This run uses the IHP SG13G2 PDK with a modified .lib file. The gates' delay, capacitance and power values were changed, so the results differ from those of the original IHP SG13G2. The other PDK files (.lef, .gds, wire RC) are unchanged.

<file path="config.mk">
export PLATFORM = ihp-sg13g2
export DESIGN_NAME = reg_access_ctrl_flat
export DESIGN_NICKNAME = d
export VERILOG_FILES = /design/src/rtl/reg_access_ctrl_if.sv /design/src/rtl/reg_access_ctrl.sv /design/src/flat_wrapper.sv
export SDC_FILE = /design/constraint.sdc
export NUM_CORES = 1
export LEC_CHECK = 0
export BUFFER_PORTS_ARGS = -buffer_cell sg13g2_buf_2
export CAP_MARGIN = 20
export CELL_PAD_IN_SITES_DETAIL_PLACEMENT = 1
export CELL_PAD_IN_SITES_GLOBAL_PLACEMENT = 1
export CORE_MARGIN = 22
export CORE_UTILIZATION = 33
export DETAILED_ROUTE_END_ITERATION = 8
export LIB_FILES = /design/modified/sg13g2_stdcell_typ_1p20V_25C.lib
export PLACE_DENSITY = 0.73
export SLEW_MARGIN = 20
export SYNTH_ARGS = -nofsm -noshare
export SYNTH_HDL_FRONTEND = slang
export SYNTH_SLANG_ARGS = --single-unit
</file>
<file path="constraint.sdc">
create_clock -name CLK -period 1.4 [get_ports CLK]
set_input_delay 0 -clock CLK [delete_from_list [all_inputs] [get_ports CLK]]
set_output_delay 0 -clock CLK [all_outputs]
set_load 0.02 [all_outputs]
</file>
<file path="src/rtl/reg_access_ctrl_if.sv">
// Register-access controller bus bundle.
// Groups the byte-stream receive side, the register-file side and the
// transmit side into one interface. The "master" modport is the view of the
// controller itself; the "slave" modport is the view of the surrounding
// environment (receiver, register file, transmitter).
interface reg_access_ctrl_if #(
  parameter int DATA_WIDTH = 8,
  parameter int ADDR_WIDTH = 4
) ();

  // Receive side
  logic [DATA_WIDTH-1:0] RX_P_DATA;
  logic                  RX_D_VLD;

  // Register-file side
  logic [DATA_WIDTH-1:0] RdData;
  logic                  RdData_Valid;
  logic [ADDR_WIDTH-1:0] Address;
  logic                  WrEn;
  logic                  RdEn;
  logic [DATA_WIDTH-1:0] WrData;

  // Transmit side
  logic                  TX_Busy;
  logic [DATA_WIDTH-1:0] TX_P_DATA;
  logic                  TX_D_VLD;

  // Status
  logic                  Busy;
  logic                  Err;

  modport master (
    input  RX_P_DATA,
    input  RX_D_VLD,
    input  RdData,
    input  RdData_Valid,
    input  TX_Busy,
    output Address,
    output WrEn,
    output RdEn,
    output WrData,
    output TX_P_DATA,
    output TX_D_VLD,
    output Busy,
    output Err
  );

  modport slave (
    output RX_P_DATA,
    output RX_D_VLD,
    output RdData,
    output RdData_Valid,
    output TX_Busy,
    input  Address,
    input  WrEn,
    input  RdEn,
    input  WrData,
    input  TX_P_DATA,
    input  TX_D_VLD,
    input  Busy,
    input  Err
  );

endinterface

</file>
<file path="src/rtl/reg_access_ctrl.sv">
// Register-access controller.
// Decodes a received byte stream into register-file writes (0xAA, addr, data)
// and reads (0xBB, addr). Read data is returned through the transmit port.
// Every output is driven straight from a flop.
//
// Optional feature: define REG_ACCESS_ERR_EN to answer unknown command bytes
// with an 0xEE error byte and raise Err until that byte has been sent.
// Without the macro unknown bytes are ignored and Err is tied low.
module reg_access_ctrl #(
  parameter int DATA_WIDTH = 8,
  parameter int ADDR_WIDTH = 4
) (
  input  logic               CLK,
  input  logic               RST,
  reg_access_ctrl_if.master  bus
);

  // FSM encoding
  localparam logic [2:0] IDLE    = 3'd0;
  localparam logic [2:0] WR_ADDR = 3'd1;
  localparam logic [2:0] WR_DATA = 3'd2;
  localparam logic [2:0] RD_ADDR = 3'd3;
  localparam logic [2:0] RD_WAIT = 3'd4;
  localparam logic [2:0] TX_SEND = 3'd5;

  // Command bytes
  localparam logic [DATA_WIDTH-1:0] CMD_WR   = DATA_WIDTH'(8'hAA);
  localparam logic [DATA_WIDTH-1:0] CMD_RD   = DATA_WIDTH'(8'hBB);
`ifdef REG_ACCESS_ERR_EN
  localparam logic [DATA_WIDTH-1:0] ERR_BYTE = DATA_WIDTH'(8'hEE);
`endif

  // RD_WAIT lasts at most 15 cycles (counter values 0..14, the first one
  // being the RdEn cycle); on the last one without read data we give up.
  localparam logic [3:0] TIMEOUT_LAST = 4'd14;

  // Registered state and outputs
  logic [2:0]            state_q;
  logic [3:0]            tmo_cnt_q;
  logic [ADDR_WIDTH-1:0] addr_q;
  logic [DATA_WIDTH-1:0] wdata_q;
  logic [DATA_WIDTH-1:0] txdata_q;
  logic                  txvld_q;
  logic                  wren_q;
  logic                  rden_q;
  logic                  busy_q;

  // Next-state values
  logic [2:0]            state_n;
  logic [3:0]            tmo_cnt_n;
  logic [ADDR_WIDTH-1:0] addr_n;
  logic [DATA_WIDTH-1:0] wdata_n;
  logic [DATA_WIDTH-1:0] txdata_n;
  logic                  txvld_n;
  logic                  wren_n;
  logic                  rden_n;
  logic                  busy_n;

`ifdef REG_ACCESS_ERR_EN
  logic                  err_q;
  logic                  err_n;
`endif

  // Handy aliases for the input side
  logic                  rx_vld;
  logic [DATA_WIDTH-1:0] rx_byte;

  assign rx_vld  = bus.RX_D_VLD;
  assign rx_byte = bus.RX_P_DATA;

  // Next-state and next-output decode for the command FSM
  always_comb begin
    state_n   = state_q;
    tmo_cnt_n = tmo_cnt_q;
    addr_n    = addr_q;
    wdata_n   = wdata_q;
    txdata_n  = txdata_q;
    txvld_n   = txvld_q;
    // Strobes are single-cycle pulses: low unless set below
    wren_n    = 1'b0;
    rden_n    = 1'b0;
`ifdef REG_ACCESS_ERR_EN
    err_n     = err_q;
`endif

    case (state_q)
      IDLE: begin
        if (rx_vld) begin
          if (rx_byte == CMD_WR) begin
            state_n = WR_ADDR;
          end else if (rx_byte == CMD_RD) begin
            state_n = RD_ADDR;
          end else begin
`ifdef REG_ACCESS_ERR_EN
            // Unknown command: answer with the error byte
            txdata_n = ERR_BYTE;
            txvld_n  = 1'b1;
            err_n    = 1'b1;
            state_n  = TX_SEND;
`endif
          end
        end
      end

      WR_ADDR: begin
        if (rx_vld) begin
          // Only the low address bits are meaningful; the rest are dropped
          addr_n  = rx_byte[ADDR_WIDTH-1:0];
          state_n = WR_DATA;
        end
      end

      WR_DATA: begin
        if (rx_vld) begin
          wdata_n = rx_byte;
          wren_n  = 1'b1;
          state_n = IDLE;
        end
      end

      RD_ADDR: begin
        if (rx_vld) begin
          addr_n    = rx_byte[ADDR_WIDTH-1:0];
          rden_n    = 1'b1;
          tmo_cnt_n = 4'd0;
          state_n   = RD_WAIT;
        end
      end

      RD_WAIT: begin
        // Read data is only looked at once the RdEn pulse has ended, so a
        // stale valid from the register file in the strobe cycle is ignored.
        // Received bytes are dropped here.
        if (!rden_q && bus.RdData_Valid) begin
          txdata_n  = bus.RdData;
          txvld_n   = 1'b1;
          tmo_cnt_n = 4'd0;
          state_n   = TX_SEND;
        end else if (tmo_cnt_q == TIMEOUT_LAST) begin
          tmo_cnt_n = 4'd0;
          state_n   = IDLE;
        end else begin
          tmo_cnt_n = tmo_cnt_q + 4'd1;
        end
      end

      TX_SEND: begin
        // Data and valid stay put until the transmitter takes the byte.
        // Received bytes are dropped here.
        if (!bus.TX_Busy) begin
          txvld_n = 1'b0;
`ifdef REG_ACCESS_ERR_EN
          err_n   = 1'b0;
`endif
          state_n = IDLE;
        end
      end

      default: begin
        state_n   = IDLE;
        tmo_cnt_n = 4'd0;
        txvld_n   = 1'b0;
      end
    endcase

    // Busy mirrors "not IDLE" for the cycle the new state is current
    busy_n = (state_n != IDLE);
  end

  // State and output registers, cleared asynchronously by RST
  always_ff @(posedge CLK or negedge RST) begin
    if (!RST) begin
      state_q   <= IDLE;
      tmo_cnt_q <= 4'd0;
      addr_q    <= '0;
      wdata_q   <= '0;
      txdata_q  <= '0;
      txvld_q   <= 1'b0;
      wren_q    <= 1'b0;
      rden_q    <= 1'b0;
      busy_q    <= 1'b0;
    end else begin
      state_q   <= state_n;
      tmo_cnt_q <= tmo_cnt_n;
      addr_q    <= addr_n;
      wdata_q   <= wdata_n;
      txdata_q  <= txdata_n;
      txvld_q   <= txvld_n;
      wren_q    <= wren_n;
      rden_q    <= rden_n;
      busy_q    <= busy_n;
    end
  end

`ifdef REG_ACCESS_ERR_EN
  // Error flag register, set on an unknown command, cleared on its transfer
  always_ff @(posedge CLK or negedge RST) begin
    if (!RST) begin
      err_q <= 1'b0;
    end else begin
      err_q <= err_n;
    end
  end

  assign bus.Err = err_q;
`else
  assign bus.Err = 1'b0;
`endif

  assign bus.Address   = addr_q;
  assign bus.WrEn      = wren_q;
  assign bus.RdEn      = rden_q;
  assign bus.WrData    = wdata_q;
  assign bus.TX_P_DATA = txdata_q;
  assign bus.TX_D_VLD  = txvld_q;
  assign bus.Busy      = busy_q;

endmodule

</file>
<file path="src/flat_wrapper.sv">
// flat-port wrapper written by rule: the top's interface ports become plain ports
module reg_access_ctrl_flat 
#(
  parameter int DATA_WIDTH = 8,
  parameter int ADDR_WIDTH = 4
)
  (CLK, RST, bus_RX_P_DATA, bus_RX_D_VLD, bus_RdData, bus_RdData_Valid, bus_TX_Busy, bus_Address, bus_WrEn, bus_RdEn, bus_WrData, bus_TX_P_DATA, bus_TX_D_VLD, bus_Busy, bus_Err);
  reg_access_ctrl_if #(.DATA_WIDTH(DATA_WIDTH), .ADDR_WIDTH(ADDR_WIDTH)) bus_i ();
  input  logic CLK;
  input  logic RST;
  input wire logic [$bits(bus_i.RX_P_DATA)-1:0] bus_RX_P_DATA;
  input wire logic [$bits(bus_i.RX_D_VLD)-1:0] bus_RX_D_VLD;
  input wire logic [$bits(bus_i.RdData)-1:0] bus_RdData;
  input wire logic [$bits(bus_i.RdData_Valid)-1:0] bus_RdData_Valid;
  input wire logic [$bits(bus_i.TX_Busy)-1:0] bus_TX_Busy;
  output wire logic [$bits(bus_i.Address)-1:0] bus_Address;
  output wire logic [$bits(bus_i.WrEn)-1:0] bus_WrEn;
  output wire logic [$bits(bus_i.RdEn)-1:0] bus_RdEn;
  output wire logic [$bits(bus_i.WrData)-1:0] bus_WrData;
  output wire logic [$bits(bus_i.TX_P_DATA)-1:0] bus_TX_P_DATA;
  output wire logic [$bits(bus_i.TX_D_VLD)-1:0] bus_TX_D_VLD;
  output wire logic [$bits(bus_i.Busy)-1:0] bus_Busy;
  output wire logic [$bits(bus_i.Err)-1:0] bus_Err;
  assign bus_i.RX_P_DATA = bus_RX_P_DATA;
  assign bus_i.RX_D_VLD = bus_RX_D_VLD;
  assign bus_i.RdData = bus_RdData;
  assign bus_i.RdData_Valid = bus_RdData_Valid;
  assign bus_i.TX_Busy = bus_TX_Busy;
  assign bus_Address = bus_i.Address;
  assign bus_WrEn = bus_i.WrEn;
  assign bus_RdEn = bus_i.RdEn;
  assign bus_WrData = bus_i.WrData;
  assign bus_TX_P_DATA = bus_i.TX_P_DATA;
  assign bus_TX_D_VLD = bus_i.TX_D_VLD;
  assign bus_Busy = bus_i.Busy;
  assign bus_Err = bus_i.Err;
  reg_access_ctrl #(.DATA_WIDTH(DATA_WIDTH), .ADDR_WIDTH(ADDR_WIDTH)) u_core (.CLK(CLK), .RST(RST), .bus(bus_i));
endmodule
</file>
<file path="ihp-sg13g2_excerpts/config.mk">
# Excerpt of ihp-sg13g2/config.mk
# A value set with ?= is a default, which the design's own settings replace.
export DONT_USE_CELLS += \
sg13g2_lgcp_1 \
sg13g2_sighold \
sg13g2_slgcp_1 \
sg13g2_dfrbp_2
export IO_PLACER_V ?= Metal2
export IO_PLACER_H ?= Metal3
export MIN_ROUTING_LAYER    ?= Metal2
export MAX_ROUTING_LAYER    ?= Metal5
</file>
<file path="ihp-sg13g2_excerpts/tech.lef">
# Excerpt of ihp-sg13g2/lef/sg13g2_tech.lef
LAYER Metal2
  TYPE ROUTING ;
  DIRECTION VERTICAL ;
  PITCH 0.48 ;
  WIDTH 0.20 ;
END Metal2
LAYER Metal3
  TYPE ROUTING ;
  DIRECTION HORIZONTAL ;
  PITCH 0.42 ;
  WIDTH 0.20 ;
END Metal3
LAYER Metal4
  TYPE ROUTING ;
  DIRECTION VERTICAL ;
  PITCH 0.48 ;
  WIDTH 0.20 ;
END Metal4
LAYER Metal5
  TYPE ROUTING ;
  DIRECTION HORIZONTAL ;
  PITCH 0.42 ;
  WIDTH 0.20 ;
END Metal5
# Excerpt of ihp-sg13g2/lef/sg13g2_stdcell.lef
SITE CoreSite
  CLASS CORE ;
  SIZE 0.48 BY 3.78 ;
END CoreSite
</file>
<file path="ihp-sg13g2_excerpts/setRC.tcl">
# Excerpt of ihp-sg13g2/setRC.tcl
# Resistance in kohm and capacitance in pF, per um of wire. Final timing uses extracted values instead.
set_layer_rc -layer Metal2 -resistance 2.53519E-03 -capacitance 1.69121E-04
set_layer_rc -layer Metal3 -resistance 1.54329E-03 -capacitance 1.82832E-04
set_layer_rc -layer Metal4 -resistance 6.31424E-04 -capacitance 1.66454E-04
set_layer_rc -layer Metal5 -resistance 6.84051E-04 -capacitance 8.57431E-05
set_wire_rc -signal -resistance 2.07259E-03 -capacitance 1.73072E-04
set_wire_rc -clock -resistance 2.48603E-03 -capacitance 1.44812E-04
</file>
<file path="ihp-sg13g2_excerpts/modified/cells.lib">
/* modified .lib (not the original values) */
/* An excerpt, not the whole library; the values are the modified ones that the flow read. Cells:
   for some kinds of gate, the type with the most instances after synthesis of run 1. It also covers
   part of the worst setup path after synthesis of run 1. Delay tables are given for some arcs of
   that path, cut to the rows and columns near its slews and loads. Of an arc's conditions, only
   those that set its delay on the path are kept. The other tables are samples, cut to their first
   index points. Other cells, attributes and tables are omitted. */
/* /design/modified/sg13g2_stdcell_typ_1p20V_25C.lib (modified) */
library (sg13g2_stdcell_typ_1p20V_25C) {
  delay_model : table_lookup;
  capacitive_load_unit (1,pf);
  leakage_power_unit : "1pW";
  time_unit : "1ns";
  voltage_unit : "1V";
  nom_voltage : 1.2;
  power_lut_template (POWER_7x7ds1) {
    variable_1 : input_transition_time;
    variable_2 : total_output_net_capacitance;
  }
  lu_table_template (TIMING_DELAY_7x7ds1) {
    variable_1 : input_net_transition;
    variable_2 : total_output_net_capacitance;
  }
  power_lut_template (passive_POWER_7x1ds1) {
    variable_1 : input_transition_time;
  }
  cell (sg13g2_a21o_1) {
    area : 12.7008;
    cell_leakage_power : 99.7265;
    pin (X) {
      direction : "output";
      function : "((A1*A2)+B1)";
      max_capacitance : 0.3;
      timing () {
        related_pin : "A1";
        timing_sense : positive_unate;
        timing_type : combinational;
        cell_rise (TIMING_DELAY_7x7ds1) {
          index_1 ("0.0186, 0.0966, 0.174");
          index_2 ("0.001, 0.0234, 0.039");
          values ( \
            "0.0896533, 0.168121, 0.216975", \
            "0.129474, 0.208079, 0.256911", \
            "0.157694, 0.237547, 0.286416" \
          );
        }
      }
    }
    pin (A1) {
      direction : "input";
      capacitance : 0.002473;
    }
    pin (A2) {
      direction : "input";
      capacitance : 0.00255468;
    }
    pin (B1) {
      direction : "input";
      capacitance : 0.00239478;
    }
  }
  cell (sg13g2_and4_1) {
    area : 14.5152;
    cell_leakage_power : 86.5881;
    pin (X) {
      direction : "output";
      function : "(A*B*C*D)";
      max_capacitance : 0.3;
      timing () {
        related_pin : "A";
        timing_sense : positive_unate;
        timing_type : combinational;
        cell_rise (TIMING_DELAY_7x7ds1) {
          index_1 ("0.0186, 0.0966");
          index_2 ("0.001, 0.0234, 0.039");
          values ( \
            "0.135402, 0.234013, 0.288239", \
            "0.171193, 0.270621, 0.324751" \
          );
        }
      }
    }
    pin (A) {
      direction : "input";
      capacitance : 0.00300961;
    }
    pin (B) {
      direction : "input";
      capacitance : 0.00316965;
    }
    pin (C) {
      direction : "input";
      capacitance : 0.00316381;
    }
    pin (D) {
      direction : "input";
      capacitance : 0.00317392;
    }
  }
  cell (sg13g2_buf_8) {
    area : 23.5872;
    cell_leakage_power : 332.491;
    pin (X) {
      direction : "output";
      function : "A";
      max_capacitance : 2.4;
      timing () {
        related_pin : "A";
        timing_sense : positive_unate;
        timing_type : combinational;
        cell_rise (TIMING_DELAY_7x7ds1) {
          index_1 ("0.0966, 0.174");
          index_2 ("0.001, 0.1872");
          values ( \
            "0.0908681, 0.162664", \
            "0.114728, 0.188428" \
          );
        }
      }
    }
    pin (A) {
      direction : "input";
      capacitance : 0.00976499;
    }
  }
  cell (sg13g2_dfrbpq_1) {
    area : 48.9888;
    cell_leakage_power : 280.784;
    pin (Q) {
      direction : "output";
      function : "IQ";
      max_capacitance : 0.3;
      timing () {
        related_pin : "CLK";
        timing_sense : non_unate;
        timing_type : rising_edge;
        cell_fall (TIMING_DELAY_7x7ds1) {
          index_1 ("0.0186, 0.0966, 0.174");
          index_2 ("0.0234, 0.039");
          values ( \
            "0.232121, 0.270541", \
            "0.274007, 0.312579", \
            "0.302039, 0.340569" \
          );
        }
      }
    }
    pin (CLK) {
      direction : "input";
      capacitance : 0.00312974;
      internal_power () {
        rise_power (passive_POWER_7x1ds1) {
          index_1 ("0.0186, 0.0966");
          values ( \
            "0.0156865, 0.0151379" \
          );
        }
      }
    }
    pin (D) {
      direction : "input";
      capacitance : 0.00160417;
    }
    pin (RESET_B) {
      direction : "input";
      capacitance : 0.00574793;
    }
    ff (IQ,IQN) {
      clear : "RESET_B'";
      clocked_on : "CLK";
      next_state : "D";
    }
  }
  cell (sg13g2_inv_1) {
    area : 5.4432;
    cell_leakage_power : 32.7617;
    pin (Y) {
      direction : "output";
      function : "!(A)";
      max_capacitance : 0.3;
      timing () {
        related_pin : "A";
        timing_sense : negative_unate;
        timing_type : combinational;
        cell_rise (TIMING_DELAY_7x7ds1) {
          index_1 ("0.0186, 0.0966, 0.174");
          index_2 ("0.001, 0.0234");
          values ( \
            "0.0187139, 0.0772562", \
            "0.0362484, 0.115915", \
            "0.045008, 0.146537" \
          );
        }
      }
    }
    pin (A) {
      direction : "input";
      capacitance : 0.00260938;
    }
  }
  cell (sg13g2_mux2_1) {
    area : 18.144;
    cell_leakage_power : 140.413;
    pin (X) {
      direction : "output";
      function : "(!S*A0)+(S*A1)";
      max_capacitance : 0.3;
      timing () {
        related_pin : "S";
        timing_sense : negative_unate;
        timing_type : combinational;
        when : "(A0 * !A1)";
        cell_fall (TIMING_DELAY_7x7ds1) {
          index_1 ("0.0186, 0.0966, 0.174");
          index_2 ("0.001, 0.0234");
          values ( \
            "0.182961, 0.270183", \
            "0.227029, 0.314156", \
            "0.255111, 0.342082" \
          );
        }
      }
      internal_power () {
        related_pin : "S";
        rise_power (POWER_7x7ds1) {
          index_1 ("0.0186, 0.0966, 0.174");
          index_2 ("0.001, 0.0234");
          values ( \
            "0.0129798, 0.013524", \
            "0.0128492, 0.0133658", \
            "0.0128045, 0.01322" \
          );
        }
      }
    }
    pin (A0) {
      direction : "input";
      capacitance : 0.00372594;
    }
    pin (A1) {
      direction : "input";
      capacitance : 0.00386538;
    }
    pin (S) {
      direction : "input";
      capacitance : 0.00676742;
    }
  }
  cell (sg13g2_nand2_1) {
    area : 7.2576;
    cell_leakage_power : 36.5605;
    pin (Y) {
      direction : "output";
      function : "!(A*B)";
      max_capacitance : 0.3;
    }
    pin (A) {
      direction : "input";
      capacitance : 0.00323224;
    }
    pin (B) {
      direction : "input";
      capacitance : 0.00333549;
    }
  }
  cell (sg13g2_nand2b_2) {
    area : 14.5152;
    pin (Y) {
      direction : "output";
      function : "!(!A_N*B)";
      max_capacitance : 0.6;
      timing () {
        related_pin : "A_N";
        timing_sense : positive_unate;
        timing_type : combinational;
        cell_fall (TIMING_DELAY_7x7ds1) {
          index_1 ("0.0966, 0.174");
          index_2 ("0.001, 0.0468");
          values ( \
            "0.101581, 0.188104", \
            "0.123287, 0.210875" \
          );
        }
      }
    }
    pin (A_N) {
      direction : "input";
      capacitance : 0.00246364;
    }
    pin (B) {
      direction : "input";
      capacitance : 0.00628954;
    }
  }
  cell (sg13g2_nor2b_1) {
    area : 9.072;
    cell_leakage_power : 93.7858;
    pin (Y) {
      direction : "output";
      function : "!(A+!B_N)";
      max_capacitance : 0.3;
    }
    pin (A) {
      direction : "input";
      capacitance : 0.00315736;
    }
    pin (B_N) {
      direction : "input";
      capacitance : 0.0024472;
    }
  }
  cell (sg13g2_nor4_2) {
    area : 21.7728;
    pin (Y) {
      direction : "output";
      function : "!(A+B+C+D)";
      max_capacitance : 0.6;
      timing () {
        related_pin : "D";
        timing_sense : negative_unate;
        timing_type : combinational;
        cell_rise (TIMING_DELAY_7x7ds1) {
          index_1 ("0.0186, 0.0966, 0.174");
          index_2 ("0.001, 0.0468, 0.078");
          values ( \
            "0.0628886, 0.343313, 0.529871", \
            "0.0874026, 0.369186, 0.556466", \
            "0.105454, 0.396764, 0.583862" \
          );
        }
      }
    }
    pin (A) {
      direction : "input";
      capacitance : 0.00621959;
    }
    pin (B) {
      direction : "input";
      capacitance : 0.00617453;
    }
    pin (C) {
      direction : "input";
      capacitance : 0.00612582;
    }
    pin (D) {
      direction : "input";
      capacitance : 0.00597669;
    }
  }
  cell (sg13g2_o21ai_1) {
    area : 9.072;
    cell_leakage_power : 69.652;
    pin (Y) {
      direction : "output";
      function : "!((A1+A2)*B1)";
      max_capacitance : 0.3;
      timing () {
        related_pin : "A1";
        timing_sense : negative_unate;
        timing_type : combinational;
        cell_rise (TIMING_DELAY_7x7ds1) {
          index_1 ("0.0186, 0.0966, 0.174");
          index_2 ("0.001, 0.0234, 0.039");
          values ( \
            "0.0528048, 0.176665, 0.261477", \
            "0.0753252, 0.202265, 0.287301", \
            "0.0899684, 0.224174, 0.309521" \
          );
        }
      }
      internal_power () {
        related_pin : "B1";
        rise_power (POWER_7x7ds1) {
          index_1 ("0.0186, 0.0966");
          index_2 ("0.001, 0.0234, 0.039");
          values ( \
            "0.0029517, 0.0038468, 0.00383351", \
            "0.00268439, 0.00343542, 0.00350335" \
          );
        }
      }
    }
    pin (A1) {
      direction : "input";
      capacitance : 0.00384357;
    }
    pin (A2) {
      direction : "input";
      capacitance : 0.00380828;
    }
    pin (B1) {
      direction : "input";
      capacitance : 0.00365898;
    }
  }
  cell (sg13g2_or4_1) {
    area : 14.5152;
    cell_leakage_power : 52.1258;
    pin (X) {
      direction : "output";
      function : "(A+B+C+D)";
      max_capacitance : 0.3;
      timing () {
        related_pin : "A";
        timing_sense : positive_unate;
        timing_type : combinational;
        cell_rise (TIMING_DELAY_7x7ds1) {
          index_1 ("0.0186, 0.0966");
          index_2 ("0.001, 0.0234");
          values ( \
            "0.0655235, 0.133075", \
            "0.107311, 0.174714" \
          );
        }
      }
    }
    pin (A) {
      direction : "input";
      capacitance : 0.00227731;
    }
    pin (B) {
      direction : "input";
      capacitance : 0.00219749;
    }
    pin (C) {
      direction : "input";
      capacitance : 0.00216866;
    }
    pin (D) {
      direction : "input";
      capacitance : 0.00209642;
    }
  }
  cell (sg13g2_tielo) {
    area : 7.2576;
    cell_leakage_power : 31.8164;
    pin (L_LO) {
      direction : "output";
      function : "0";
    }
  }
  cell (sg13g2_xnor2_1) {
    area : 14.5152;
    cell_leakage_power : 74.0115;
    pin (Y) {
      direction : "output";
      function : "!(A^B)";
      max_capacitance : 0.3;
      timing () {
        related_pin : "A";
        timing_sense : non_unate;
        timing_type : combinational;
        cell_rise (TIMING_DELAY_7x7ds1) {
          index_1 ("0.0186, 0.0966, 0.174");
          index_2 ("0.001, 0.0234");
          values ( \
            "0.0609236, 0.208785", \
            "0.0917703, 0.244813", \
            "0.110933, 0.275931" \
          );
        }
      }
    }
    pin (A) {
      direction : "input";
      capacitance : 0.00680237;
    }
    pin (B) {
      direction : "input";
      capacitance : 0.00615686;
    }
  }
}
</file>
Results with the modified .lib:
**Cells and area after synthesis of run 1, for the excerpt's cell types**

Instances and area:

| cell type | count | area of all instances (um^2) |
|---|---|---|
| dfrbpq_1 | 31 | 1518.7 |
| mux2_1 | 19 | 344.7 |
| o21ai_1 | 10 | 90.7 |
| nand2_1 | 10 | 72.6 |
| inv_1 | 9 | 49.0 |
| nor2b_1 | 4 | 36.3 |
| a21o_1 | 3 | 38.1 |
| or4_1 | 2 | 29.0 |
| buf_8 | 1 | 23.6 |
| nor4_2 | 1 | 21.8 |
| and4_1 | 1 | 14.5 |
| nand2b_2 | 1 | 14.5 |
| xnor2_1 | 1 | 14.5 |
| tielo | 1 | 7.3 |
| other types (15) | 25 | 255.8 |
| total | 119 | 2531.0 |

**Slew, load and delay along the worst setup path after synthesis of run 1**

No wires, ideal clock.

- Path type: register to register
- Launch clock arrival: 0.0000 ns

Arcs:

| cell type | pins | transitions | input transition (ns) | load capacitance (pF) | cell delay (ns) | arrival at the output (ns) |
|---|---|---|---|---|---|---|
| dfrbpq_1 | CLK->Q | rise->fall | 0.0000 | 0.0269 | 0.2307 | 0.2307 |
| nand2b_2 | A_N->Y | fall->fall | 0.0988 | 0.0137 | 0.1263 | 0.3569 |
| nor4_2 | D->Y | fall->rise | 0.0615 | 0.0099 | 0.1312 | 0.4881 |
| buf_8 | A->X | rise->rise | 0.1487 | 0.0613 | 0.1306 | 0.6187 |
| mux2_1 | S->X | rise->fall | 0.0470 | 0.0016 | 0.2014 | 0.8202 |

- Arrival: 0.8202 ns
- Required time: 1.2600 ns
- Path slack: 0.4398 ns

Results with the modified .lib:
==> report_table.html, run 1 <==
<table>
<tr><th>Metric</th><th>Value</th></tr>
<tr><th colspan="2">Run status</th></tr>
<tr><td>Status</td><td>finished clean</td></tr>
<tr><th colspan="2">Route</th></tr>
<tr><td>Antenna Violating Nets Remaining</td><td>0</td></tr>
<tr><td>Average via count per standard cell</td><td>5.93</td></tr>
<tr><td>Detail Route Metal3 WL</td><td>~2500 um</td></tr>
<tr><td>DRT Pass-1 Iters</td><td>4</td></tr>
<tr><td>Wl on Metal2</td><td>approximately 2800 um</td></tr>
<tr><td>DRT Wirelength</td><td>5390 um</td></tr>
<tr><td>Via count</td><td>about 1,100</td></tr>
<tr><td>Routed wirelength normalized by instance count</td><td>about 30 um</td></tr>
<tr><td>Detailed Route Iter0 Violations</td><td>29</td></tr>
<tr><td>Routed wire length on Metal4</td><td>about 50 um</td></tr>
<tr><td>Final routed DRC violation total</td><td>0</td></tr>
<tr><th colspan="2">Power and ir drop</th></tr>
<tr><td>Ratio of total power to cell area</td><td>around 1300 nW/um2</td></tr>
<tr><td>Leakage power total</td><td>roughly 140 nW</td></tr>
<tr><td>Peak supply drop</td><td>around 6.4 mV</td></tr>
<tr><th colspan="2">Clock network</th></tr>
<tr><td>Post-CTS Setup Inserts</td><td>0</td></tr>
<tr><td>Maximum buffer depth of the clock tree</td><td>2</td></tr>
<tr><td>Clock tree from TritonCTS</td><td>built</td></tr>
<tr><td>Number of resized instances in the post-cts repair step</td><td>0</td></tr>
<tr><td>Clock Sinks</td><td>31</td></tr>
<tr><td>Worst skew pair latency</td><td>210 ps</td></tr>
<tr><td>CTS H-tree depth</td><td>3</td></tr>
<tr><td>CTS clk-pin slew, worst paths</td><td>approximately 40 ps</td></tr>
<tr><td>Inserted Clock Buffers</td><td>9</td></tr>
<tr><td>Clock root cell</td><td>sg13g2_buf_4</td></tr>
<tr><th colspan="2">Global route</th></tr>
<tr><td>Global-route wire length before repair</td><td>~8600 um</td></tr>
<tr><td>Number of antenna violations at the first check in global routing</td><td>0</td></tr>
<tr><td>GRT overflow</td><td>0</td></tr>
<tr><td>Vias in the first global route</td><td>about 1,200</td></tr>
<tr><td>Global router's overall resource usage</td><td>about 4.5%</td></tr>
<tr><td>Largest net degree at the start of global routing</td><td>9</td></tr>
<tr><th colspan="2">Yosys</th></tr>
<tr><td>Library cell with the largest summed area after synthesis</td><td>sg13g2_dfrbpq_1</td></tr>
<tr><td>Number of standard cells after synthesis</td><td>119</td></tr>
<tr><td>Average instance area after synthesis</td><td>21.3 um2</td></tr>
<tr><td>Combined area of all synthesized cells</td><td>about 2500 um2</td></tr>
<tr><td>Proportion of netlist area held by the largest area contributor</td><td>approximately three fifths</td></tr>
<tr><td>Synth unique cells</td><td>29</td></tr>
<tr><td>Number of register bits inferred by synthesis</td><td>31</td></tr>
<tr><td>Most numerous cell types in the synthesized netlist</td><td>sg13g2_dfrbpq_1, sg13g2_mux2_1, sg13g2_nand2_1, sg13g2_o21ai_1, sg13g2_inv_1</td></tr>
<tr><td>Warnings, synthesis</td><td>1</td></tr>
<tr><td>Synthesized netlist net count</td><td>140</td></tr>
<tr><td>Top_reg_cell synth</td><td>sg13g2_dfrbpq_1</td></tr>
<tr><td>Proportion of synthesized chip area in sequential cells</td><td>around three fifths</td></tr>
<tr><td>Most frequent cell after synthesis</td><td>sg13g2_dfrbpq_1</td></tr>
<tr><td>Main area contributors after synthesis</td><td>sg13g2_dfrbpq_1, sg13g2_mux2_1, sg13g2_o21ai_1</td></tr>
<tr><th colspan="2">Floorplan</th></tr>
<tr><td>Initial cell density of the core</td><td>34.8%</td></tr>
<tr><td>IO Count</td><td>46</td></tr>
<tr><td>Tap cell count</td><td>0</td></tr>
<tr><td>Die Ht</td><td>about 130 um</td></tr>
<tr><td>Area of the core</td><td>roughly 7300 um2</td></tr>
<tr><td>Die extent in x</td><td>approximately 130 um</td></tr>
<tr><td>Die area</td><td>about 17,000 um2</td></tr>
<tr><td>Standard-cell rows</td><td>22</td></tr>
<tr><th colspan="2">Timing</th></tr>
<tr><td>Unrepaired setup endpoints after global routing</td><td>false</td></tr>
<tr><td>Worst clock skew</td><td>roughly 4.9 ps</td></tr>
<tr><td>Pins over their fanout limit</td><td>0</td></tr>
<tr><td>Final count of negative-setup-slack endpoints</td><td>0</td></tr>
<tr><td>Transition time of the tightest slew-check pin</td><td>about 240 ps</td></tr>
<tr><td>Fmax</td><td>829 MHz</td></tr>
<tr><td>Slew headroom</td><td>approximately 90%</td></tr>
<tr><td>Hold violation total from the final report</td><td>0</td></tr>
<tr><td>Fin crit share</td><td>between 80% and 90%</td></tr>
<tr><td>Final count of pins violating max slew</td><td>0</td></tr>
<tr><td>Post-route minimum period</td><td>approximately 1200 ps</td></tr>
<tr><td>Total Negative Setup Slacks</td><td>0 ps</td></tr>
<tr><th colspan="2">Placed design</th></tr>
<tr><td>Cell count after placement</td><td>roughly 170</td></tr>
<tr><td>Weighted congestion at the end of routability-driven global placement</td><td>between 0.5 and 0.6</td></tr>
<tr><td>Port-buffer cells</td><td>44</td></tr>
<tr><td>Placed wire-length estimate</td><td>4360 um</td></tr>
<tr><th colspan="2">Finish</th></tr>
<tr><td>Antenna diode count</td><td>0</td></tr>
<tr><td>Fraction of final layout cells sized beyond drive strength 1</td><td>approximately a third</td></tr>
<tr><td>Area of the multi-input gates</td><td>around 900 um2</td></tr>
<tr><td>Area added between synthesis and finish</td><td>23.8%</td></tr>
<tr><td>Utilization of the core after routing</td><td>43.1%</td></tr>
<tr><td>Post-route non-filler standard cell count</td><td>roughly 180</td></tr>
<tr><td># fillers</td><td>491</td></tr>
<tr><td>Final Net Count</td><td>around 200</td></tr>
<tr><td>Sequential cell area</td><td>around 1500 um2</td></tr>
<tr><th colspan="2">Setup path</th></tr>
<tr><td>Critical path launch point</td><td>u_core.state_q[2]$_DFF_PN0_</td></tr>
<tr><td>Required time at the endpoint of the critical path</td><td>between 1000 and 1500 ps</td></tr>
<tr><td>Crit. End Element</td><td>flip-flop</td></tr>
<tr><td>Type of the worst setup path</td><td>reg -&gt; reg</td></tr>
<tr><td>Top fanout value on the critical path</td><td>8</td></tr>
<tr><td>Slack of the worst reg-to-reg path</td><td>between 150 and 200 ps</td></tr>
<tr><td>Arrival @ worst endpoint</td><td>1280 ps</td></tr>
<tr><td>Count of cells along the worst register-to-register path</td><td>4</td></tr>
<tr><td>Startpoint type of the worst setup path</td><td>flip-flop</td></tr>
<tr><td>Critical path capture point</td><td>u_core.bus.TX_P_DATA[7]$_DFFE_PN0P_</td></tr>
<tr><td>Reg-to-reg critical path endpoint</td><td>u_core.bus.TX_P_DATA[7]$_DFFE_PN0P_</td></tr>
<tr><td>Worst reg2reg path startpoint</td><td>u_core.state_q[2]$_DFF_PN0_</td></tr>
<tr><th colspan="2">Run</th></tr>
<tr><td>Total of max-cap violations</td><td>0</td></tr>
<tr><th colspan="2">Worst hold path</th></tr>
<tr><td>Path category of the worst min-delay check</td><td>in -&gt; reg</td></tr>
</table>
-- per-stage QoR --
| stage | total power [mW] | hold WS [ps] | instance area [um2] | setup WS [ps] |
|---|---|---|---|---|
| 3_3_place_gp | 3.51 | 194 | 2940 | 246 |
| 2_1_floorplan | 3.07 | 102 | 2530 | 440 |
| 5_1_grt | 4.31 | 1.98 | 3130 | 107 |
| 3_5_place_dp | 3.55 | 196 | 2940 | 191 |
| 4_1_cts | 4.20 | 7.40 | 3130 | 173 |
| 6_report | 4.16 | 15.1 | 3130 | 193 |
-- worst min-delay path by stage --
| stage | from | to | cells past startpoint |
|---|---|---|---|
| after floorplan | bus_RX_P_DATA[4] | u_core.state_q[1]$_DFF_PN0_ | 2 |
| after global placement | bus_RX_P_DATA[4] | u_core.state_q[1]$_DFF_PN0_ | 3 |
| after detailed placement | bus_RX_P_DATA[4] | u_core.state_q[1]$_DFF_PN0_ | 3 |
| after CTS | bus_RdData[6] | u_core.bus.TX_P_DATA[6]$_DFFE_PN0P_ | 2 |
| after global routing | bus_RdData[5] | u_core.bus.TX_P_DATA[5]$_DFFE_PN0P_ | 2 |
| final | bus_RdData[6] | u_core.bus.TX_P_DATA[6]$_DFFE_PN0P_ | 2 |
-- power by group --
part	total [mW]	switching, mW	internal (mW)
combinational	0.974	0.414	0.560
sequential	2.55	0.161	2.39
clock	0.641	0.221	0.420
-- placed cells by master, fill, tap and decap left out, drive strengths merged --
| cell | instances |
|---|---|
| nor2 | 3 |
| o21ai | 10 |
| a21oi | 3 |
| buf | 63 |
| nand2b | 3 |
| mux2 | 19 |
| nand4 | 3 |
| nor3 | 1 |
| and2 | 1 |
| nand3b | 2 |
| nand2 | 11 |
| a21o | 3 |
| inv | 9 |
| nor4 | 2 |
| nor2b | 5 |
| dlygate4sd3 | 3 |
| tielo | 1 |
| and4 | 1 |
| dfrbpq | 31 |
| nand3 | 2 |
| xnor2 | 1 |
| or4 | 2 |
| a22oi | 2 |
-- area by class of cell --
class,instances,area share (%)
Sequential cell,31,48.5
Tie cell,1,0.232
Multi-Input combinational cell,74,28.8
Timing Repair Buffer,56,16.5
Inverter,9,1.56
Clock buffer,10,4.46
-- repair_timing --
item                                    CTS  global route
endpoints found under the setup margin    0             0
hold buffers                              3             0
endpoints found under the hold margin     3             0
-- sequential cells by signal, indices dropped and copies added, names as in the netlist --
signal and flops:
u_core.bus.Address 4, u_core.bus.Busy 1, u_core.bus.RdEn 1, u_core.bus.TX_D_VLD 1, u_core.bus.TX_P_DATA 8, u_core.bus.WrData 8
u_core.bus.WrEn 1, u_core.state_q 3, u_core.tmo_cnt_q 4
-- kinds of logic (layout without fill, tap and decap cells) --
| kind of cell | Yosys count | after routing | share of synthesized area (%) |
|---|---|---|---|
| buffers and inverters | 13 | 75 | 4.09 |
| multiplexers | 19 | 19 | 13.6 |
| other | 1 | 1 | 0.287 |
| XOR/XNOR | 1 | 1 | 0.573 |
| AO/OA/AOI/OAI | 18 | 18 | 7.02 |
| flip-flops | 31 | 31 | 60.0 |
| AND/OR/NAND/NOR | 36 | 36 | 14.4 |
-- critical path: stages, from the launching register on --
cell and delay [ps]:
sg13g2_dfrbpq_1 310, sg13g2_nand2b_2 100, sg13g2_nor4_2 170, sg13g2_buf_2 220, sg13g2_mux2_1 260
-- routing by layer --
| metal | track usage [%] | share of wire (%) |
|---|---|---|
| Metal5 | 0 | 0 |
| Metal2 | 11.1 | 53 |
| Metal3 | 7.49 | 46 |
| Metal4 | 0 | 0.93 |
No activity file was read; power rests on OpenSTA's default activity.
==> run 2: changes to the inputs <==
--- a/config.mk
+++ b/config.mk
@@ -7,13 +7,11 @@
 export LEC_CHECK = 0
 export BUFFER_PORTS_ARGS = -buffer_cell sg13g2_buf_2
 export CAP_MARGIN = 20
-export CELL_PAD_IN_SITES_DETAIL_PLACEMENT = 1
-export CELL_PAD_IN_SITES_GLOBAL_PLACEMENT = 1
 export CORE_MARGIN = 22
 export CORE_UTILIZATION = 33
 export DETAILED_ROUTE_END_ITERATION = 8
 export LIB_FILES = /design/modified/sg13g2_stdcell_typ_1p20V_25C.lib
-export PLACE_DENSITY = 0.73
+export PLACE_DENSITY = 0.63
 export SLEW_MARGIN = 20
 export SYNTH_ARGS = -nofsm -noshare
 export SYNTH_HDL_FRONTEND = slang
==> constraint.sdc (replaced) <==
create_clock -name CLK -period 1.14 [get_ports CLK]
set_input_delay 0 -clock CLK [delete_from_list [all_inputs] [get_ports CLK]]
set_output_delay 0 -clock CLK [all_outputs]
set_load 0.02 [all_outputs]
Results with the modified .lib:
==> run 2 against run 1 <==
Clock-buffer cell count stayed put; worst hold slack better by 0.65 ps; first-iteration DRC count is 34% lower; sequential power is 22% higher; design area is 5.3% higher; die area stayed put; flip-flop and latch count stayed put; sequential share of layout area is 2.4 points lower; wire length is 1.1% lower; via count is 1.7% lower; register-to-register slack worse by 120 ps; critical path type unchanged; critical endpoint is now u_core.bus.WrData[7]$_DFFE_PN0P_; largest power group unchanged.
==> report_table.html, run 2 (synthesis results as in run 1) <==
<table>
<tr><th>Metric</th><th>Value</th></tr>
<tr><th colspan="2">Run status</th></tr>
<tr><td>Status</td><td>finished clean (unchanged)</td></tr>
<tr><th colspan="2">Global route</th></tr>
<tr><td>Number of antenna violations at the first check in global routing</td><td>0 (unchanged)</td></tr>
<tr><td>Global router's overall resource usage</td><td>4.47% (was 4.54%)</td></tr>
<tr><td>Largest net degree at the start of global routing</td><td>9 (unchanged)</td></tr>
<tr><td>Global-route wire length before repair</td><td>8020 um (was 8560 um)</td></tr>
<tr><td>GRT overflow</td><td>0 (unchanged)</td></tr>
<tr><td>Vias in the first global route</td><td>1,210 (was 1,211)</td></tr>
<tr><th colspan="2">Finish</th></tr>
<tr><td>Area of the multi-input gates</td><td>913 um2 (was 902 um2)</td></tr>
<tr><td>Sequential cell area</td><td>1520 um2 (unchanged)</td></tr>
<tr><td>Most common library cell in the layout ignoring fill and taps</td><td>sg13g2_buf_2 (unchanged)</td></tr>
<tr><td>Commonest cells after routing, fill and taps aside</td><td>sg13g2_buf_2, sg13g2_dfrbpq_1, sg13g2_mux2_1 (unchanged)</td></tr>
<tr><td># fillers</td><td>443 (was 491)</td></tr>
<tr><td>Antenna diode count</td><td>0 (unchanged)</td></tr>
<tr><td>Fraction of final layout cells sized beyond drive strength 1</td><td>33.2% (was 33.7%)</td></tr>
<tr><td>Area added between synthesis and finish</td><td>30.3% (was 23.8%)</td></tr>
<tr><td>Final Net Count</td><td>212 (was 203)</td></tr>
<tr><td>Utilization of the core after routing</td><td>45.4% (was 43.1%)</td></tr>
<tr><th colspan="2">Timing</th></tr>
<tr><td>Fmax</td><td>941 MHz (was 829 MHz)</td></tr>
<tr><td>Pins over their fanout limit</td><td>0 (unchanged)</td></tr>
<tr><td>Post-route minimum period</td><td>1060 ps (was 1210 ps)</td></tr>
<tr><td>Final count of negative-setup-slack endpoints</td><td>0 (unchanged)</td></tr>
<tr><td>Unrepaired setup endpoints after global routing</td><td>false (unchanged)</td></tr>
<tr><td>Final count of pins violating max slew</td><td>0 (unchanged)</td></tr>
<tr><td>Fin crit share</td><td>93.3% (was 86.2%)</td></tr>
<tr><td>Fin worst setup slack</td><td>76.8 ps (was 193 ps)</td></tr>
<tr><td>Transition time of the tightest slew-check pin</td><td>242 ps (was 244 ps)</td></tr>
<tr><td>Worst clock skew</td><td>5.27 ps (was 4.86 ps)</td></tr>
<tr><td>Slew headroom</td><td>90.3% (about the same)</td></tr>
<tr><td>Total Negative Setup Slacks</td><td>0 ps (unchanged)</td></tr>
<tr><td>Hold violation total from the final report</td><td>0 (unchanged)</td></tr>
<tr><th colspan="2">Floorplan</th></tr>
<tr><td>Die extent in x</td><td>132 um (unchanged)</td></tr>
<tr><td>Initial cell density of the core</td><td>34.8% (unchanged)</td></tr>
<tr><td>Tap cell count</td><td>0 (unchanged)</td></tr>
<tr><td>Die area</td><td>17,300 um2 (unchanged)</td></tr>
<tr><td>Area of the core</td><td>7260 um2 (unchanged)</td></tr>
<tr><td>Die Ht</td><td>132 um (unchanged)</td></tr>
<tr><td>Standard-cell rows</td><td>22 (unchanged)</td></tr>
<tr><td>IO Count</td><td>46 (unchanged)</td></tr>
<tr><th colspan="2">Route</th></tr>
<tr><td>Via count</td><td>1,055 (was 1,073)</td></tr>
<tr><td>DRT Pass-1 Iters</td><td>3 (was 4)</td></tr>
<tr><td>Detailed Route Iter0 Violations</td><td>19 (was 29)</td></tr>
<tr><td>Routed wirelength normalized by instance count</td><td>28.0 um (was 29.8 um)</td></tr>
<tr><td>Detail Route Metal3 WL</td><td>2450 um (was 2500 um)</td></tr>
<tr><td>Average via count per standard cell</td><td>5.55 (was 5.93)</td></tr>
<tr><td>DRT Wirelength</td><td>5330 um (was 5390 um)</td></tr>
<tr><td>Wl on Metal2</td><td>2860 um (was 2840 um)</td></tr>
<tr><td>Antenna Violating Nets Remaining</td><td>0 (unchanged)</td></tr>
<tr><td>Final routed DRC violation total</td><td>0 (unchanged)</td></tr>
<tr><td>Top layer in use</td><td>Metal4 (unchanged)</td></tr>
<tr><td>Routed wire length on Metal4</td><td>16 um (was 50 um)</td></tr>
<tr><th colspan="2">Placed design</th></tr>
<tr><td>Placed wire-length estimate</td><td>4070 um (was 4360 um)</td></tr>
<tr><td>Weighted congestion at the end of routability-driven global placement</td><td>0.570 (was 0.531)</td></tr>
<tr><td>Setup WS pre-CTS</td><td>48.4 ps (was 191 ps)</td></tr>
<tr><td>Port-buffer cells</td><td>44 (unchanged)</td></tr>
<tr><th colspan="2">Clock network</th></tr>
<tr><td>Clock Sinks</td><td>31 (unchanged)</td></tr>
<tr><td>Maximum buffer depth of the clock tree</td><td>2 (unchanged)</td></tr>
<tr><td>Clock root cell</td><td>sg13g2_buf_4 (unchanged)</td></tr>
<tr><td>Post-CTS Setup Inserts</td><td>0 (unchanged)</td></tr>
<tr><td>Clock tree from TritonCTS</td><td>built (unchanged)</td></tr>
<tr><td>Worst skew pair latency</td><td>220 ps (was 210 ps)</td></tr>
<tr><td>Inserted Clock Buffers</td><td>9 (unchanged)</td></tr>
<tr><td>CTS H-tree depth</td><td>3 (unchanged)</td></tr>
<tr><td>CTS clk-pin slew, worst paths</td><td>40 ps (about the same)</td></tr>
<tr><th colspan="2">Setup path</th></tr>
<tr><td>Required time at the endpoint of the critical path</td><td>1230 ps (was 1480 ps)</td></tr>
<tr><td>Arrival @ worst endpoint</td><td>1150 ps (was 1280 ps)</td></tr>
<tr><td>Top fanout value on the critical path</td><td>8 (unchanged)</td></tr>
<tr><td>Type of the worst setup path</td><td>reg -&gt; reg (unchanged)</td></tr>
<tr><td>Crit. End Element</td><td>flip-flop (unchanged)</td></tr>
<tr><td>Kind of cell with the highest combined delay on the critical path</td><td>buffers and inverters (was flip-flops)</td></tr>
<tr><td>Slowest cell on crit path</td><td>sg13g2_dfrbpq_1 (unchanged)</td></tr>
<tr><td>Worst reg2reg path startpoint</td><td>u_core.state_q[0]$_DFF_PN0_ (was u_core.state_q[2]$_DFF_PN0_)</td></tr>
<tr><td>Critical path launch point</td><td>u_core.state_q[0]$_DFF_PN0_ (was u_core.state_q[2]$_DFF_PN0_)</td></tr>
<tr><td>Cell breakdown of the critical path</td><td>buf_2, nand3b_1, buf_1, mux2_1 (was nand2b_2, nor4_2, buf_2, mux2_1)</td></tr>
<tr><td>Buffers &amp; Inverters on Critical Path</td><td>2 (was 1)</td></tr>
<tr><td>Slowest cell delay on critical path</td><td>270 ps (was 310 ps)</td></tr>
<tr><td>Startpoint type of the worst setup path</td><td>flip-flop (unchanged)</td></tr>
<tr><th colspan="2">Worst hold path</th></tr>
<tr><td>Hold wc startpoint</td><td>bus_RdData[3] (was bus_RdData[6])</td></tr>
<tr><td>Path category of the worst min-delay check</td><td>in -&gt; reg (unchanged)</td></tr>
<tr><th colspan="2">Power and ir drop</th></tr>
<tr><td>Peak supply drop</td><td>8.83 mV (was 6.38 mV)</td></tr>
<tr><td>Leakage power total</td><td>145 nW (was 142 nW)</td></tr>
<tr><td>Power after layout</td><td>5.14 mW (was 4.16 mW)</td></tr>
<tr><td>Ratio of total power to cell area</td><td>1560 nW/um2 (was 1330 nW/um2)</td></tr>
<tr><th colspan="2">Run</th></tr>
<tr><td>Total of max-cap violations</td><td>0 (unchanged)</td></tr>
</table>
## run 2: cell count changes in the layout (fill, tap and decap cells not counted)
cell | before | now
sg13g2_dlygate4sd3_1 | 3 | 11
sg13g2_buf_8 | 0 | 1
sg13g2_nor4_1 | 1 | 0
sg13g2_nor4_2 | 1 | 2
## run 2: timing repair
action,in CTS,in global routing
hold buffers,8,3
hold endpoints to repair,7,3
endpoints found under the setup margin,0,9
gates resized for setup,0,3
## run 2: power breakdown
group,total (mW),switching [mW],internal [mW]
clock,0.787,0.272,0.515
sequential,3.12,0.189,2.93
combinational,1.23,0.504,0.725
total,5.14,0.965,4.17
## run 2: final cells by class
cell class	count	share of cell area, %
clock buffers	10	4.24
inverters	9	1.49
multi-input cells	74	27.7
flip-flops and latches	31	46.0
tie cells	1	0.220
repair buffers	65	20.4
## run 2: worst register-to-register path: stages, from the launching register on
cell and delay, ps:
sg13g2_dfrbpq_1 270, sg13g2_buf_2 170, sg13g2_nand3b_1 90, sg13g2_buf_1 140
sg13g2_mux2_1 250
## run 2: layer usage
layer   vias to the layer above  track usage, %
Metal1                      577               -
Metal2                      474            10.7
Metal3                        4            7.53
Metal4                        0               0
Metal5                        -               0
## run 2: through the flow
step | cells | cell area, um2 | hold slack, ps
final | 190 | 3300 | 15.7
after global routing | 190 | 3300 | 3.35
after CTS | 187 | 3220 | 2.95
after detailed placement | 169 | 2950 | 198
after global placement | 169 | 2950 | 198
after floorplan | 119 | 2530 | 102
## run 2: path summary, 6_finish.rpt
kind | endpoint | slack [ps] | cells past startpoint
worst min register to register | u_core.bus.WrData[2]$_DFFE_PN0P_ | 310 | 2
worst max-delay path | u_core.bus.WrData[7]$_DFFE_PN0P_ | 80 | 4
worst max register to register | u_core.bus.WrData[7]$_DFFE_PN0P_ | 80 | 4
max in group asynchronous | u_core.bus.Address[1]$_DFFE_PN0P_ | 790 | 2
min in group asynchronous | u_core.bus.WrData[5]$_DFFE_PN0P_ | 30 | 1
worst min-delay path | u_core.bus.TX_P_DATA[3]$_DFFE_PN0P_ | 20 | 2
==> run 3: changes to the inputs <==
==> constraint.sdc (replaced) <==
create_clock -name CLK -period 1.14 [get_ports CLK]
set_input_delay 0.285 -clock CLK [delete_from_list [all_inputs] [get_ports CLK]]
set_output_delay 0.285 -clock CLK [all_outputs]
set_load 0.02 [all_outputs]
Results with the modified .lib:
==> run 3 against run 2 <==
Sequential share of layout area rose by 2.5 points; power fell by 0.79%; worst setup slack improved by 9.2 ps; register-to-register slack barely moved; clock skew barely moved; fmax rose by 0.87%; critical path type unchanged.
==> report_table.html, run 3 (synthesis results as in run 1) <==
<table>
<tr><th>Metric</th><th>Value</th></tr>
<tr><th colspan="2">Route</th></tr>
<tr><td>Detailed Route Iter0 Violations</td><td>15 (was 19)</td></tr>
<tr><td>Average via count per standard cell</td><td>5.85 (was 5.55)</td></tr>
<tr><td>Final routed DRC violation total</td><td>0 (unchanged)</td></tr>
<tr><td>Detail Route Metal3 WL</td><td>2370 um (was 2450 um)</td></tr>
<tr><td>DRT Pass-1 Iters</td><td>4 (was 3)</td></tr>
<tr><td>Wl on Metal2</td><td>2600 um (was 2860 um)</td></tr>
<tr><td>DRT Wirelength</td><td>4990 um (was 5330 um)</td></tr>
<tr><td>Routed wire length on Metal4</td><td>23 um (was 16 um)</td></tr>
<tr><td>Via count</td><td>1,064 (was 1,055)</td></tr>
<tr><td>Routed wirelength normalized by instance count</td><td>27.4 um (was 28.0 um)</td></tr>
<tr><td>Antenna Violating Nets Remaining</td><td>0 (unchanged)</td></tr>
<tr><th colspan="2">Timing</th></tr>
<tr><td>Hold violation total from the final report</td><td>0 (unchanged)</td></tr>
<tr><td>Fin worst setup slack</td><td>86.0 ps (was 76.8 ps)</td></tr>
<tr><td>Final count of pins violating max slew</td><td>0 (unchanged)</td></tr>
<tr><td>Total Negative Setup Slacks</td><td>0 ps (unchanged)</td></tr>
<tr><td>Unrepaired setup endpoints after global routing</td><td>false (unchanged)</td></tr>
<tr><td>Transition time of the tightest slew-check pin</td><td>233 ps (was 242 ps)</td></tr>
<tr><td>Pins over their fanout limit</td><td>0 (unchanged)</td></tr>
<tr><td>Slew headroom</td><td>90.7% (was 90.3%)</td></tr>
<tr><td>Fmax</td><td>949 MHz (was 941 MHz)</td></tr>
<tr><td>Worst clock skew</td><td>5.63 ps (was 5.27 ps)</td></tr>
<tr><td>Post-route minimum period</td><td>1050 ps (was 1060 ps)</td></tr>
<tr><td>Final count of negative-setup-slack endpoints</td><td>0 (unchanged)</td></tr>
<tr><td>Fin crit share</td><td>92.5% (was 93.3%)</td></tr>
<tr><td>Worst-case hold slack</td><td>258 ps (was 15.7 ps)</td></tr>
<tr><th colspan="2">Setup path</th></tr>
<tr><td>Slowest cell on crit path</td><td>sg13g2_dfrbpq_1 (unchanged)</td></tr>
<tr><td>Startpoint type of the worst setup path</td><td>flip-flop (unchanged)</td></tr>
<tr><td>Crit. End Element</td><td>flip-flop (unchanged)</td></tr>
<tr><td>Required time at the endpoint of the critical path</td><td>1220 ps (was 1230 ps)</td></tr>
<tr><td>Slowest cell delay on critical path</td><td>230 ps (was 270 ps)</td></tr>
<tr><td>Kind of cell with the highest combined delay on the critical path</td><td>simple AND/OR/NAND/NOR gates (was buffers and inverters)</td></tr>
<tr><td>Type of the worst setup path</td><td>reg -&gt; reg (unchanged)</td></tr>
<tr><td>Buffers &amp; Inverters on Critical Path</td><td>1 (was 2)</td></tr>
<tr><td>Cell breakdown of the critical path</td><td>nand2b_2, nor4_2, buf_8, mux2_1 (was buf_2, nand3b_1, buf_1, mux2_1)</td></tr>
<tr><td>Top fanout value on the critical path</td><td>8 (unchanged)</td></tr>
<tr><td>Arrival @ worst endpoint</td><td>1130 ps (was 1150 ps)</td></tr>
<tr><th colspan="2">Global route</th></tr>
<tr><td>Largest net degree at the start of global routing</td><td>9 (unchanged)</td></tr>
<tr><td>Global router's overall resource usage</td><td>4.12% (was 4.47%)</td></tr>
<tr><td>Vias in the first global route</td><td>1,178 (was 1,210)</td></tr>
<tr><td>GRT overflow</td><td>0 (unchanged)</td></tr>
<tr><td>Global-route wire length before repair</td><td>7660 um (was 8020 um)</td></tr>
<tr><td>Number of antenna violations at the first check in global routing</td><td>0 (unchanged)</td></tr>
<tr><th colspan="2">Placed design</th></tr>
<tr><td>Cell count after placement</td><td>172 (was 169)</td></tr>
<tr><td>Setup WS pre-CTS</td><td>12.8 ps (was 48.4 ps)</td></tr>
<tr><td>Weighted congestion at the end of routability-driven global placement</td><td>0.561 (was 0.570)</td></tr>
<tr><td>Port-buffer cells</td><td>44 (unchanged)</td></tr>
<tr><td>Cell area after placement</td><td>2990 um2 (was 2950 um2)</td></tr>
<tr><td>Placed wire-length estimate</td><td>4050 um (was 4070 um)</td></tr>
<tr><th colspan="2">Clock network</th></tr>
<tr><td>Maximum buffer depth of the clock tree</td><td>2 (unchanged)</td></tr>
<tr><td>Clock Sinks</td><td>31 (unchanged)</td></tr>
<tr><td>Cts hold-fix bufs</td><td>0 (was 8)</td></tr>
<tr><td>Inserted Clock Buffers</td><td>9 (unchanged)</td></tr>
<tr><td>Worst skew pair latency</td><td>220 ps (about the same)</td></tr>
<tr><td>Number of resized instances in the post-cts repair step</td><td>0 (unchanged)</td></tr>
<tr><td>CTS clk-pin slew, worst paths</td><td>40 ps (about the same)</td></tr>
<tr><td>Clock tree from TritonCTS</td><td>built (unchanged)</td></tr>
<tr><td>CTS H-tree depth</td><td>3 (unchanged)</td></tr>
<tr><td>Clock root cell</td><td>sg13g2_buf_4 (unchanged)</td></tr>
<tr><td>Post-CTS Setup Inserts</td><td>0 (unchanged)</td></tr>
<tr><th colspan="2">Run</th></tr>
<tr><td>Total of max-cap violations</td><td>0 (unchanged)</td></tr>
<tr><th colspan="2">Power and ir drop</th></tr>
<tr><td>Power after layout</td><td>5.10 mW (was 5.14 mW)</td></tr>
<tr><td>Peak supply drop</td><td>11.6 mV (was 8.83 mV)</td></tr>
<tr><td>Leakage power total</td><td>151 nW (was 145 nW)</td></tr>
<tr><td>Ratio of total power to cell area</td><td>1630 nW/um2 (was 1560 nW/um2)</td></tr>
<tr><th colspan="2">Floorplan</th></tr>
<tr><td>Tap cell count</td><td>0 (unchanged)</td></tr>
<tr><td>Die area</td><td>17,300 um2 (unchanged)</td></tr>
<tr><td>Die extent in x</td><td>132 um (unchanged)</td></tr>
<tr><td>IO Count</td><td>46 (unchanged)</td></tr>
<tr><td>Area of the core</td><td>7260 um2 (unchanged)</td></tr>
<tr><td>Die Ht</td><td>132 um (unchanged)</td></tr>
<tr><td>Initial cell density of the core</td><td>34.8% (unchanged)</td></tr>
<tr><td>Standard-cell rows</td><td>22 (unchanged)</td></tr>
<tr><th colspan="2">Finish</th></tr>
<tr><td>Post-route non-filler standard cell count</td><td>182 (was 190)</td></tr>
<tr><td>Area added between synthesis and finish</td><td>23.6% (was 30.3%)</td></tr>
<tr><td>Most common library cell in the layout ignoring fill and taps</td><td>sg13g2_buf_2 (unchanged)</td></tr>
<tr><td>Antenna diode count</td><td>0 (unchanged)</td></tr>
<tr><td>Fraction of final layout cells sized beyond drive strength 1</td><td>33.5% (was 33.2%)</td></tr>
<tr><td>Utilization of the core after routing</td><td>43.1% (was 45.4%)</td></tr>
<tr><td>Final Net Count</td><td>204 (was 212)</td></tr>
<tr><td>Commonest cells after routing, fill and taps aside</td><td>sg13g2_buf_2, sg13g2_dfrbpq_1, sg13g2_mux2_1 (unchanged)</td></tr>
<tr><td>Total non-filler cell area in the finished layout</td><td>3130 um2 (was 3300 um2)</td></tr>
<tr><th colspan="2">Worst hold path</th></tr>
<tr><td>Path category of the worst min-delay check</td><td>in -&gt; reg (unchanged)</td></tr>
<tr><th colspan="2">Run status</th></tr>
<tr><td>Status</td><td>finished clean (unchanged)</td></tr>
</table>
run 3: layout make-up:
cell class,instances,area (um2)
Timing Repair Buffer,57,512
Sequential cell,31,1520
Clock buffer,10,140
Multi-Input combinational cell,74,902
Fill cell,440,4140
Inverter,9,49.0
Tie cell,1,7.26
run 3: final timing paths:
kind	start	endpoint	slack, ps	depth (start not counted)
worst min-delay path	bus_RX_P_DATA[4]	u_core.state_q[1]$_DFF_PN0_	260	3
worst max register to register	u_core.state_q[1]$_DFF_PN0_	u_core.bus.TX_P_DATA[0]$_DFFE_PN0P_	90	4
worst min register to register	u_core.bus.Address[2]$_DFFE_PN0P_	u_core.bus.Address[2]$_DFFE_PN0P_	310	2
max in group asynchronous	RST	u_core.bus.TX_P_DATA[3]$_DFFE_PN0P_	490	2
min in group asynchronous	RST	u_core.bus.WrData[7]$_DFFE_PN0P_	340	1
worst max-delay path	u_core.state_q[1]$_DFF_PN0_	u_core.bus.TX_P_DATA[0]$_DFFE_PN0P_	90	4
run 3: metal layers:
layer / global-route usage [%] / share of wire (%)
Metal3: 6.74 / 47
Metal2: 10.1 / 52
Metal5: 0 / 0
Metal4: 0 / 0.46
run 3: where the power goes:
group	internal, mW	switching (mW)
Combinational	0.696	0.506
Clock	0.515	0.267
Sequential	2.93	0.181
run 3: worst register-to-register path: cells and delay by family (launching register included):
kind	cells	stage delay, ps
flip-flops	1	230
multiplexers	1	220
AND/OR/NAND/NOR	2	320
buffers and inverters	1	150
